--- src/rtl/mem_access_controller_pkg.sv ---
// Shared definitions for the memory access controller and the memory unit.
//   - size codes carried on wordSelector
//   - read/write encoding carried on ReadWrite
//   - controller FSM state encoding
//   - small helpers for size normalisation, alignment and store lane masking
package mem_access_controller_pkg;

    localparam logic [1:0] SZ_BYTE = 2'b00;
    localparam logic [1:0] SZ_HALF = 2'b01;
    localparam logic [1:0] SZ_WORD = 2'b10;

    localparam logic RW_READ  = 1'b1;
    localparam logic RW_WRITE = 1'b0;

    typedef enum logic [2:0] {
        ST_IDLE    = 3'd0,
        ST_SETUP   = 3'd1,
        ST_ACCESS  = 3'd2,
        ST_CAPTURE = 3'd3,
        ST_DONE    = 3'd4
    } state_t;

    // The reserved size code 11 behaves as a byte access.
    function automatic logic [1:0] norm_size(input logic [1:0] size);
        return (size == 2'b11) ? SZ_BYTE : size;
    endfunction

    // Halfwords must sit on even addresses, words on multiples of four.
    function automatic logic is_misaligned(input logic [1:0] size, input logic [1:0] addr_lo);
        logic bad;
        bad = 1'b0;
        if (size == SZ_HALF)
            bad = addr_lo[0];
        else if (size == SZ_WORD)
            bad = (addr_lo != 2'b00);
        return bad;
    endfunction

    // Store data is right-justified; bits above the access width go out as 0.
    function automatic logic [31:0] store_lanes(input logic [1:0] size, input logic [31:0] data);
        logic [31:0] lanes;
        case (size)
            SZ_HALF: lanes = {16'h0000, data[15:0]};
            SZ_WORD: lanes = data;
            default: lanes = {24'h000000, data[7:0]};
        endcase
        return lanes;
    endfunction

endpackage

--- src/rtl/mem_access_controller_load_extender.sv ---
// load_extender: combinational zero/sign extension of right-justified
// memory read data.
//   mem_data  in  32  memory DataOut, right-justified
//   size      in  2   size code (11 treated as byte)
//   sign      in  1   1 = sign-extend byte/half results
//   ext_data  out 32  extended load result
module load_extender
    import mem_access_controller_pkg::*;
(
    input  logic [31:0] mem_data,
    input  logic [1:0]  size,
    input  logic        sign,
    output logic [31:0] ext_data
);

    always_comb begin
        ext_data = {{24{sign & mem_data[7]}}, mem_data[7:0]};
        case (size)
            SZ_HALF: ext_data = {{16{sign & mem_data[15]}}, mem_data[15:0]};
            SZ_WORD: ext_data = mem_data;
            default: ext_data = {{24{sign & mem_data[7]}}, mem_data[7:0]};
        endcase
    end

endmodule

--- src/rtl/mem_access_controller.sv ---
// mem_access_controller: CPU-side initiator for the big-endian memory unit.
// Accepts one load/store at a time, drives the Enable/ReadWrite/wordSelector
// handshake, waits for MFC (with a cycle timeout) or a fixed delay, and
// returns extended load data.
// Ports:
//   Clk, Reset_n                  clock, async active-low reset
//   Start, Rw, Size, Signed       request (sampled only when idle)
//   AddrIn, StoreData             request address / right-justified store data
//   Busy, Done                    status; Done is a one-cycle pulse
//   LoadData, Error, AlignErr     results, valid with Done
//   Enable, ReadWrite, Address,
//   DataIn, wordSelector          memory-side request
//   MemData, MFC                  memory-side response
module mem_access_controller
    import mem_access_controller_pkg::*;
#(
    parameter int TIMEOUT     = 16,
    parameter int USE_MFC     = 1,
    parameter int FIXED_WAIT  = 2,
    parameter int CHECK_ALIGN = 1
) (
    input  logic        Clk,
    input  logic        Reset_n,
    input  logic        Start,
    input  logic        Rw,
    input  logic [1:0]  Size,
    input  logic        Signed,
    input  logic [31:0] AddrIn,
    input  logic [31:0] StoreData,
    output logic        Busy,
    output logic        Done,
    output logic [31:0] LoadData,
    output logic        Error,
    output logic        AlignErr,
    output logic        Enable,
    output logic        ReadWrite,
    output logic [31:0] Address,
    output logic [31:0] DataIn,
    output logic [1:0]  wordSelector,
    input  logic [31:0] MemData,
    input  logic        MFC
);

    localparam int CNT_MAX = (TIMEOUT > FIXED_WAIT) ? TIMEOUT : FIXED_WAIT;
    localparam int CNT_W   = $clog2(CNT_MAX + 1);

    state_t             state_reg, state_next;
    logic [CNT_W-1:0]   cnt_reg, cnt_next;
    logic [CNT_W-1:0]   cnt_inc;
    logic               timeout_hit;

    logic               rw_reg;
    logic [1:0]         size_reg;
    logic               sign_reg;
    logic [31:0]        load_reg;
    logic               error_reg;
    logic               align_reg;
    logic               mem_rw_reg;
    logic [31:0]        mem_addr_reg;
    logic [31:0]        mem_din_reg;
    logic [1:0]         mem_ws_reg;

    logic [1:0]         req_size;
    logic               req_bad;
    logic [31:0]        ext_data;

    assign req_size = norm_size(Size);
    assign req_bad  = (CHECK_ALIGN != 0) && is_misaligned(req_size, AddrIn[1:0]);
    assign cnt_inc  = cnt_reg + CNT_W'(1);

    load_extender u_load_extender (
        .mem_data (MemData),
        .size     (size_reg),
        .sign     (sign_reg),
        .ext_data (ext_data)
    );

    // Next-state logic. The counter value after this ACCESS cycle (cnt_inc)
    // is what gets compared, so ACCESS lasts exactly TIMEOUT / FIXED_WAIT
    // cycles when it runs to the limit.
    always_comb begin
        state_next  = state_reg;
        cnt_next    = cnt_reg;
        timeout_hit = 1'b0;
        case (state_reg)
            ST_IDLE: begin
                if (Start)
                    state_next = req_bad ? ST_DONE : ST_SETUP;
            end
            ST_SETUP: begin
                cnt_next   = '0;
                state_next = ST_ACCESS;
            end
            ST_ACCESS: begin
                cnt_next = cnt_inc;
                if (USE_MFC != 0) begin
                    if (MFC) begin
                        state_next = ST_CAPTURE;
                    end else if (cnt_inc >= CNT_W'(TIMEOUT)) begin
                        timeout_hit = 1'b1;
                        state_next  = ST_CAPTURE;
                    end
                end else if (cnt_inc >= CNT_W'(FIXED_WAIT)) begin
                    state_next = ST_CAPTURE;
                end
            end
            ST_CAPTURE: state_next = ST_DONE;
            ST_DONE:    state_next = ST_IDLE;
            default:    state_next = ST_IDLE;
        endcase
    end

    always_ff @(posedge Clk or negedge Reset_n) begin
        if (!Reset_n) begin
            state_reg <= ST_IDLE;
            cnt_reg   <= '0;
        end else begin
            state_reg <= state_next;
            cnt_reg   <= cnt_next;
        end
    end

    // Request latch, memory-side registers and result registers.
    always_ff @(posedge Clk or negedge Reset_n) begin
        if (!Reset_n) begin
            rw_reg       <= 1'b0;
            size_reg     <= SZ_BYTE;
            sign_reg     <= 1'b0;
            load_reg     <= '0;
            error_reg    <= 1'b0;
            align_reg    <= 1'b0;
            mem_rw_reg   <= 1'b0;
            mem_addr_reg <= '0;
            mem_din_reg  <= '0;
            mem_ws_reg   <= 2'b00;
        end else begin
            case (state_reg)
                ST_IDLE: begin
                    if (Start) begin
                        rw_reg    <= Rw;
                        size_reg  <= req_size;
                        sign_reg  <= Signed;
                        error_reg <= 1'b0;
                        align_reg <= req_bad;
                        // A rejected request never reaches memory, so the
                        // memory side keeps showing the previous access.
                        if (!req_bad) begin
                            mem_rw_reg   <= Rw;
                            mem_addr_reg <= AddrIn;
                            mem_din_reg  <= store_lanes(req_size, StoreData);
                            mem_ws_reg   <= req_size;
                        end
                    end
                end
                ST_ACCESS: begin
                    if (timeout_hit)
                        error_reg <= 1'b1;
                end
                ST_CAPTURE: begin
                    if ((rw_reg == RW_READ) && !error_reg)
                        load_reg <= ext_data;
                end
                default: ;
            endcase
        end
    end

    assign Busy         = (state_reg != ST_IDLE);
    assign Done         = (state_reg == ST_DONE);
    assign Enable       = (state_reg == ST_ACCESS);
    assign LoadData     = load_reg;
    assign Error        = error_reg;
    assign AlignErr     = align_reg;
    assign ReadWrite    = mem_rw_reg;
    assign Address      = mem_addr_reg;
    assign DataIn       = mem_din_reg;
    assign wordSelector = mem_ws_reg;

endmodule

--- config.mk ---
export PLATFORM = ihp-sg13g2
export DESIGN_NAME = mem_access_controller
export DESIGN_NICKNAME = d
export VERILOG_FILES = /design/src/rtl/mem_access_controller_pkg.sv /design/src/rtl/mem_access_controller_load_extender.sv /design/src/rtl/mem_access_controller.sv
export SDC_FILE = /design/constraint.sdc
export NUM_CORES = 1
export LEC_CHECK = 0
export ABC_CLOCK_PERIOD_IN_PS = 2200
export BUFFER_PORTS_ARGS = -buffer_cell sg13g2_buf_2
export CORE_AREA = 18 18 109 202
export DETAILED_ROUTE_END_ITERATION = 16
export DIE_AREA = 0 0 127 220
export PLACE_DENSITY_LB_ADDON = 0.08
export SLEW_MARGIN = 40
export SYNTH_ARGS = -nofsm -noshare
export SYNTH_HDL_FRONTEND = slang
export SYNTH_SLANG_ARGS = --single-unit
--- constraint.sdc ---
create_clock -name Clk -period 2.2 [get_ports Clk]
set_input_delay 0.22 -clock Clk [delete_from_list [all_inputs] [get_ports Clk]]
set_output_delay 0.22 -clock Clk [all_outputs]
set_load 0.01 [all_outputs]
==> results.sh, run 1 <==
export IMPL_viasPerCell=5.42
export IMPL_finalHoldViolations=0
export IMPL_layout_drive_gt1_share=0.397
export IMPL_startpoint_type="flop"
export IMPL_yosysUniqueCellTypes=25
export IMPL_synthCells=359
export IMPL_io_pins=208
export IMPL_crit_path_max_fanout=8
export IMPL_dpl_cell_area_um2=10500
export IMPL_tns_ns=0
export IMPL_layout_common_cells="buf_2, dfrbpq_1, mux2_1"
export IMPL_drv_fanout=1
export IMPL_fin_area_um2=12100
export IMPL_vias=3563
export IMPL_skew_ns=0.00419
export IMPL_antenna_cells=0
export IMPL_taps=0
export IMPL_grt_usage=0.0889
export IMPL_violations="fanout limit"
export IMPL_port_buffers=207
export IMPL_die_area_um2=27900
export IMPL_overflow=0
export IMPL_clockBufferDepth=3
export IMPL_crit_family="simple AND/OR/NAND/NOR gates"
export IMPL_reg2reg_from="state_reg[0]"
export IMPL_synth_top_cell_area_share=0.645
export IMPL_routed_wl_um=18000
export IMPL_cp_cell_sequence="or3_1 -> or2_1 -> nand2b_1 -> buf_2 -> buf_1 -> buf_1 -> a21o_1"
export IMPL_cts_resized=0
export IMPL_slew_violations=0
export IMPL_clkSinkCount=113
export IMPL_fmax_mhz=697
export IMPL_synth_top_cells_by_area="dfrbpq_1, mux2_1, a21o_1"
export IMPL_antenna_found_initial=0
export IMPL_reg2reg_depth=7
export IMPL_areaGrowthSynthToFinish_pct=41.0
export IMPL_syn_cell_area_um2=8590
export IMPL_hp_class="input port to flop"
export IMPL_r2r_end="wordSelector[1]"
export IMPL_min_from="StoreData[5]"
export IMPL_max_stage_delay_ns=0.22
export IMPL_fin_crit_sh=0.652
export IMPL_gp_congestion=0.579
export IMPL_postCtsSetupBuffers=0
export IMPL_fillCellCount=674
export IMPL_syn_avg_cell_area_um2=23.9
export IMPL_place_hpwl_um=14200
export IMPL_dieWidth_um=127
export IMPL_first_pass_iters=4
export IMPL_ys_ff_latch=113
export IMPL_clk_latency_ns=0.36
export IMPL_fp_row_count=48
export IMPL_worstHoldPathCells=2
export IMPL_drc_errors=0
export IMPL_worst_pin_slew_ns=0.335
export IMPL_nets=748
export IMPL_post_drt_wl_per_cell_um=27.3
export IMPL_path_class="flop to flop"
export IMPL_leakage_uw=0.388
export IMPL_maxSlewHeadroom=0.867
export IMPL_fin_crit_ns=1.44
export IMPL_seq_area_frac_synth=0.645
export IMPL_cts_tree="done"
export IMPL_setup_viol=0
export IMPL_stdcell_count=657
export IMPL_rsz0062_at_grt="false"
export IMPL_path_clk_slew_ns=0.02
export IMPL_vdd_drop_max_uv=5690
export IMPL_critical_path_most_common_cell="buf_1"
export IMPL_dp_cells=593
export IMPL_dieHeight_um=220
export IMPL_drtAntennaViolNets=0
export IMPL_grt_start_max_net_pins=17
export IMPL_root_buffer="buf_8"
export IMPL_ff_latch_area_um2=5540
export IMPL_arrival_ns=1.68
export IMPL_initial_core_util=0.522
export IMPL_synth_top_cell_by_area="dfrbpq_1"
export IMPL_powerDensity_nw_per_um2=767
export IMPL_cp_end_kind="flop"
export IMPL_hold_end="DataIn[5]"
export IMPL_timing_hold_ws_ns=0.0501
export IMPL_rrSetupSlack_ns=0.76
export IMPL_cp_required_ns=2.44
export IMPL_drt_initial_drc_count=103
export IMPL_final_common_cell="buf_2"
export IMPL_cpMaxStageDelayCell="dfrbpq_1"
export IMPL_h_tree_depth=5
export IMPL_grt_pass1_wl_um=26800
export IMPL_cts_made_buffers=49
export IMPL_ys_warn_count=1
export IMPL_core_area_um2=16500
export IMPL_path_buf_inv=3
export IMPL_grt_pass1_vias=3871
export IMPL_status="finished with violations"
export IMPL_syn_nets=463
export IMPL_cap_violations=0
export IMPL_cts_hold_fix_buffers=0
export IMPL_multi_input_area_um2=2640
==> synthesized netlist by cell type (all sizes together) <==
cell    number
nand2b       6
and2        25
xnor2        1
nor2b        5
or3          1
nand2        8
a22oi       18
mux2        68
nor4         1
inv         24
nor3         6
a21o        31
o21ai        8
buf         19
nand4        2
nand3        1
dfrbpq     113
or2          2
xor2         3
a21oi       17
==> cells by family after synthesis <==
group | count (synthesis) | share of synthesized area
AO/OA/AOI/OAI | 74 | 0.0950
XOR/XNOR | 4 | 0.00676
buffers and inverters | 43 | 0.0480
AND/OR/NAND/NOR | 57 | 0.0617
multiplexers | 68 | 0.144
flip-flops | 113 | 0.645
==> report_power, final <==
part	internal, uW	switching (uW)	total (uW)
sequential	4000	304	4300
combinational	1100	917	2020
clock	2170	802	2970
==> routing by layer <==
| metal | routed length, um | global-route usage |
|---|---|---|
| Metal5 | 0 | 0 |
| Metal4 | 306 | 0.00134 |
| Metal3 | 8890 | 0.152 |
| Metal2 | 8760 | 0.207 |
==> cell type report <==
type	count	share of cell area
sequential	113	0.457
multi-input combinational	203	0.218
timing repair buffer	253	0.183
clock buffer	49	0.124
inverter	24	0.0108
clock inverter	15	0.00674
==> how the worst max path moves through the flow <==
stage	start	endpoint	slack (ns)	cells after the start
2_1_floorplan	state_reg[0]	DataIn[23]	1.01	8
3_3_place_gp	Size[0]	Address[7]	0.75	7
3_5_place_dp	Size[0]	Address[6]	0.71	7
4_1_cts	state_reg[1]	Enable	0.74	4
5_1_grt	state_reg[0]	wordSelector[1]	0.63	7
6_report	state_reg[0]	wordSelector[1]	0.76	7
==> per-stage QoR <==
| stage | setup WS [ns] | power (uW) | utilization |
|---|---|---|---|
| after global placement | 0.752 | 6330 | 0.639 |
| after CTS | 0.739 | 9360 | 0.736 |
| after global routing | 0.628 | 9680 | 0.736 |
| after floorplan | 1.01 | 5450 | - |
| final | 0.765 | 9290 | 0.736 |
| after detailed placement | 0.709 | 6360 | 0.639 |
Power figures use the tool's default switching activity.
==> run 2: changes to the inputs <==
--- a/config.mk
+++ b/config.mk
@@ -5,11 +5,11 @@
 export SDC_FILE = /design/constraint.sdc
 export NUM_CORES = 1
 export LEC_CHECK = 0
-export ABC_CLOCK_PERIOD_IN_PS = 2200
+export ABC_CLOCK_PERIOD_IN_PS = 1490
 export BUFFER_PORTS_ARGS = -buffer_cell sg13g2_buf_2
-export CORE_AREA = 18 18 109 202
+export CORE_AREA = 18 18 113 210
 export DETAILED_ROUTE_END_ITERATION = 16
-export DIE_AREA = 0 0 127 220
+export DIE_AREA = 0 0 131 228
 export PLACE_DENSITY_LB_ADDON = 0.08
 export SLEW_MARGIN = 40
 export SYNTH_ARGS = -nofsm -noshare
==> constraint.sdc (replaced) <==
create_clock -name Clk -period 1.49 [get_ports Clk]
set_input_delay 0.149 -clock Clk [delete_from_list [all_inputs] [get_ports Clk]]
set_output_delay 0.149 -clock Clk [all_outputs]
set_load 0.01 [all_outputs]
==> run 2 against run 1 <==
The run still ends with fanout limit unresolved. Routed wire length grew 19%. Highest routed layer is now Metal5. Cell count is 12% higher. Setup slack lost 0.63 ns. Sequential share of layout area decreased by 4.4 points. Largest cell class unchanged.
==> results.sh, run 2 (synthesis results as in run 1) <==
export IMPL_min_from="MemData[18]"
export IMPL_skew_ns=0.00824
export IMPL_fp_row_count=50
export IMPL_dp_cells=596
export IMPL_startpoint_type="flop"
export IMPL_routed_wl_um=21400
export IMPL_reg2reg_from="state_reg[0]"
export IMPL_tns_ns=0
export IMPL_clkSinkCount=113
export IMPL_pwr_share_clk=0.315
export IMPL_areaGrowthSynthToFinish_pct=56.2
export IMPL_final_common_cell="buf_2"
export IMPL_fillCellCount=700
export IMPL_cts_tree="done"
export IMPL_reg2reg_depth=6
export IMPL_cp_required_ns=1.34
export IMPL_wl_metal3_um=9080
export IMPL_antenna_found_initial=0
export IMPL_initial_core_util=0.480
export IMPL_pwr_share_seq=0.456
export IMPL_layout_drive_gt1_share=0.368
export IMPL_wl_metal4_um=193
export IMPL_fin_crit_ns=1.36
export IMPL_violations="fanout limit"
export IMPL_status="finished with violations"
export IMPL_layout_common_cells="buf_2, dfrbpq_1, dlygate4sd3_1"
export IMPL_leakage_uw=0.424
export IMPL_port_buffers=207
export IMPL_antenna_cells=0
export IMPL_grt_usage=0.0999
export IMPL_core_area_um2=17900
export IMPL_h_tree_depth=5
export IMPL_post_drt_wl_per_cell_um=29.1
export IMPL_io_pins=208
export IMPL_clockBufferDepth=3
export IMPL_cts_hold_fix_buffers=72
export IMPL_rsz0062_at_grt="false"
export IMPL_path_class="flop to output pin"
export IMPL_finalHoldViolations=0
export IMPL_cp_end_kind="output pin"
export IMPL_power_internal_uw=10900
export IMPL_setup_viol=0
export IMPL_grt_pass1_vias=4391
export IMPL_arrival_ns=1.21
export IMPL_worstHoldPathCells=3
export IMPL_grt_busiest_layer="Metal2"
export IMPL_slew_violations=0
export IMPL_grt_pass1_wl_um=32300
export IMPL_metal2Wirelength_um=12100
export IMPL_worst_pin_slew_ns=0.431
export IMPL_drv_fanout=1
export IMPL_grt_metal4_usage=0.000479
export IMPL_path_clk_slew_ns=0.02
export IMPL_fmax_mhz=737
export IMPL_hold_end="LoadData[18]"
export IMPL_switching_share=0.224
export IMPL_vias=3981
export IMPL_rrSetupSlack_ns=0.21
export IMPL_clk_latency_ns=0.36
export IMPL_postCtsSetupBuffers=0
export IMPL_fin_crit_sh=0.910
export IMPL_first_pass_iters=4
export IMPL_cap_violations=0
export IMPL_drc_errors=0
export IMPL_place_hpwl_um=15500
export IMPL_cts_made_buffers=49
export IMPL_powerDensity_nw_per_um2=1050
export IMPL_combPwrFrac=0.230
export IMPL_r2r_end="Address[5]"
export IMPL_hp_class="input port to flop"
export IMPL_overflow=0
export IMPL_dp_slack_ns=0.211
export IMPL_fin_area_um2=13400
export IMPL_nets=825
export IMPL_gp_congestion=0.576
export IMPL_drt_initial_drc_count=173
export IMPL_cts_resized=0
export IMPL_crit_path_max_fanout=5
export IMPL_p_switching_uw=3140
export IMPL_dieWidth_um=131
export IMPL_grt_start_max_net_pins=17
export IMPL_taps=0
export IMPL_drtAntennaViolNets=0
export IMPL_maxSlewHeadroom=0.828
export IMPL_metal3_usage=0.148
export IMPL_root_buffer="buf_8"
export IMPL_vdd_drop_max_uv=10800
export IMPL_die_area_um2=29900
export IMPL_grtUsagemetal2=0.268
export IMPL_setup_slack_ns=0.134
export IMPL_stdcell_count=734
export IMPL_dpl_cell_area_um2=10600
export IMPL_viasPerCell=5.42
export IMPL_dieHeight_um=228
[run 2: how the worst max path moves through the flow]
stage / slack [ns] / cells past startpoint / startpoint / end
floorplan: 0.30 / 8 / state_reg[0] / DataIn[23]
global placement: 0.27 / 6 / state_reg[0] / Address[21]
detailed placement: 0.21 / 6 / state_reg[0] / Address[15]
CTS: 0.13 / 4 / state_reg[1] / Enable
global route: 0.02 / 4 / state_reg[1] / Enable
finish: 0.13 / 4 / state_reg[1] / Enable
[run 2: layer usage]
layer,vias up,share of wire
Metal1,2089,-
Metal2,1844,0.57
Metal3,44,0.42
Metal4,4,0.0090
Metal5,-,0.00037
[run 2: layout make-up]
class | instances | area, um2 | area share
sequential | 113 | 5540 | 0.413
timing repair buffer | 330 | 3520 | 0.262
multi-input combinational | 203 | 2640 | 0.197
clock buffer | 49 | 1500 | 0.112
inverter | 24 | 131 | 0.00974
clock inverter | 15 | 81.6 | 0.00609
[run 2: power groups by stage]
| stage | sequential [uW] | clock (uW) | combinational (uW) |
|---|---|---|---|
| after floorplan | 6540 | 0 | 1510 |
| final | 6390 | 4410 | 3220 |
| after global placement | 6380 | 0 | 3040 |
| after detailed placement | 6400 | 0 | 3100 |
| after global routing | 6500 | 4610 | 3510 |
| after CTS | 6390 | 4440 | 3240 |
[run 2: metrics by stage]
step	hold slack, ns	util	power (uW)
floorplan	0.246	-	8040
global placement	0.282	0.594	9420
detailed placement	0.279	0.594	9510
CTS	0.000343	0.749	14100
global route	0.00317	0.750	14600
finish	0.0190	0.750	14000
[run 2: critical path, cell delays in order, from the launching register on]
cell and delay, ns:
dfrbpq_1 0.22, nor2b_1 0.17, nand2b_1 0.19, inv_1 0.15
buf_2 0.12
==> run 3: changes to the inputs <==
--- a/config.mk
+++ b/config.mk
@@ -5,7 +5,7 @@
 export SDC_FILE = /design/constraint.sdc
 export NUM_CORES = 1
 export LEC_CHECK = 0
-export ABC_CLOCK_PERIOD_IN_PS = 1490
+export ABC_CLOCK_PERIOD_IN_PS = 1350
 export BUFFER_PORTS_ARGS = -buffer_cell sg13g2_buf_2
 export CORE_AREA = 18 18 113 210
 export DETAILED_ROUTE_END_ITERATION = 16
==> constraint.sdc (replaced) <==
create_clock -name Clk -period 1.35 [get_ports Clk]
set_input_delay 0.135 -clock Clk [delete_from_list [all_inputs] [get_ports Clk]]
set_output_delay 0.135 -clock Clk [all_outputs]
set_load 0.01 [all_outputs]
==> run 3 against run 2 <==
Cell count rose by 2.3%. Largest cell class unchanged. First-iteration DRC count fell by 12%. Highest routed layer is now Metal4. Die area did not move. The flow still finishes with violations (fanout limit). Flip-flop and latch count did not move.
==> results.sh, run 3 (synthesis results as in run 1) <==
export IMPL_dp_cells=601
export IMPL_crit_path_max_fanout=8
export IMPL_drt_initial_drc_count=152
export IMPL_skew_ns=0.00552
export IMPL_worst_pin_slew_ns=0.348
export IMPL_startpoint_type="flop"
export IMPL_rrSetupSlack_ns=0.10
export IMPL_nets=842
export IMPL_taps=0
export IMPL_slew_violations=0
export IMPL_metal2Wirelength_um=11800
export IMPL_powerDensity_nw_per_um2=1140
export IMPL_fmax_mhz=801
export IMPL_dieHeight_um=228
export IMPL_power_internal_uw=12000
export IMPL_final_common_cell="buf_2"
export IMPL_clk_latency_ns=0.37
export IMPL_fin_crit_sh=0.925
export IMPL_cap_violations=0
export IMPL_rsz0062_at_grt="false"
export IMPL_port_buffers=207
export IMPL_stdcell_count=751
export IMPL_routed_wl_um=21100
export IMPL_grt_pass1_vias=4329
export IMPL_setup_viol=0
export IMPL_drv_fanout=1
export IMPL_switching_share=0.224
export IMPL_tns_ns=0
export IMPL_path_class="flop to flop"
export IMPL_cts_tree="done"
export IMPL_r2r_end="DataIn[3]"
export IMPL_arrival_ns=1.50
export IMPL_crit_start="state_reg[1]"
export IMPL_wl_metal4_um=405
export IMPL_core_area_um2=17900
export IMPL_place_hpwl_um=15500
export IMPL_fp_row_count=50
export IMPL_vdd_drop_max_uv=10700
export IMPL_areaGrowthSynthToFinish_pct=58.5
export IMPL_vias=4033
export IMPL_clkSinkCount=113
export IMPL_fin_crit_ns=1.25
export IMPL_cp_endpoint="DataIn[3]"
export IMPL_p_total_uw=15500
export IMPL_clockBufferDepth=3
export IMPL_status="finished with violations"
export IMPL_dieWidth_um=131
export IMPL_finalHoldViolations=0
export IMPL_path_clk_slew_ns=0.02
export IMPL_layout_drive_gt1_share=0.366
export IMPL_first_pass_iters=4
export IMPL_violations="fanout limit"
export IMPL_reg2reg_depth=6
export IMPL_root_buffer="buf_8"
export IMPL_combPwrFrac=0.231
export IMPL_grt_usage=0.0992
export IMPL_overflow=0
export IMPL_grt_start_max_net_pins=17
export IMPL_grt_pass1_wl_um=32100
export IMPL_h_tree_depth=5
export IMPL_drc_errors=0
export IMPL_wl_metal3_um=8970
export IMPL_io_pins=208
export IMPL_cts_made_buffers=49
export IMPL_fillCellCount=691
export IMPL_leakage_uw=0.415
export IMPL_pwr_share_seq=0.453
export IMPL_cp_end_kind="flop"
export IMPL_maxSlewHeadroom=0.861
export IMPL_post_drt_wl_per_cell_um=28.1
export IMPL_reg2reg_from="state_reg[1]"
export IMPL_viasPerCell=5.37
export IMPL_antenna_cells=0
export IMPL_hp_class="input port to flop"
export IMPL_initial_core_util=0.480
export IMPL_p_switching_uw=3470
export IMPL_cp_required_ns=1.60
export IMPL_layout_common_cells="buf_2, dfrbpq_1, dlygate4sd3_1"
export IMPL_pwr_share_clk=0.315
export IMPL_drtAntennaViolNets=0
export IMPL_antenna_found_initial=0
export IMPL_gp_congestion=0.571
export IMPL_die_area_um2=29900
-- run 3: cell count changes in the layout (fill, tap and decap cells not counted) --
cell | previous run | this run
buf_1 | 37 | 42
buf_8 | 35 | 33
nor2b_1 | 5 | 4
dlygate4sd3_1 | 74 | 82
buf_2 | 212 | 215
nor2b_2 | 0 | 1
buf_4 | 5 | 8
-- run 3: worst min-delay path by stage --
stage / end / depth (start not counted) / from / slack [ns]
detailed placement: LoadData[25] / 2 / LoadData[25] / 0.29
floorplan: Address[0] / 0 / Reset_n / 0.23
finish: LoadData[20] / 3 / MemData[20] / 0.01
CTS: DataIn[17] / 3 / StoreData[17] / 0.0004
global placement: LoadData[25] / 2 / LoadData[25] / 0.28
global route: DataIn[11] / 3 / StoreData[11] / 0.004
-- run 3: critical path, stage by stage (launching register included) --
cell and delay [ns]:
dfrbpq_1 0.21, or3_1 0.20, or2_1 0.12, nand2b_1 0.15
buf_4 0.14, buf_1 0.14, mux2_1 0.16
-- run 3: cell type report --
type	instances	area [um2]	area share
clock buffer	49	1500	0.111
clock inverter	15	81.6	0.00600
inverter	24	131	0.00960
multi-input combinational	203	2640	0.194
sequential	113	5540	0.407
timing repair buffer	347	3710	0.273
-- run 3: timing repair --
action                                 in CTS  in global routing
hold buffers                               80                  2
setup buffers                               0                  4
resized for setup                           0                  1
setup endpoints to repair                   0                  4
endpoints found under the hold margin      82                  2
-- run 3: layer usage --
metal   track usage  part of all wire
Metal5            0                 0
Metal4      0.00383             0.019
Metal2        0.266              0.56
Metal3        0.144              0.42
-- run 3: through the flow --
stage                     instance area [um2]  hold slack (ns)  worst slack (ns)   util
after CTS                               13500         0.000437            0.0977  0.757
after global placement                  10600            0.284             0.145  0.596
after global routing                    13600          0.00363            0.0224  0.761
after floorplan                          8590            0.232             0.158      -
after detailed placement                10600            0.288             0.128  0.596
final                                   13600           0.0133             0.101  0.761
-- run 3: power groups by stage --
| stage | registers (uW) | logic (uW) | clock network [uW] |
|---|---|---|---|
| after global routing | 7160 | 3910 | 5100 |
| after CTS | 7030 | 3600 | 4930 |
| after detailed placement | 7050 | 3440 | 0 |
| final | 7030 | 3590 | 4890 |
| after floorplan | 7210 | 1660 | 0 |
| after global placement | 7040 | 3370 | 0 |
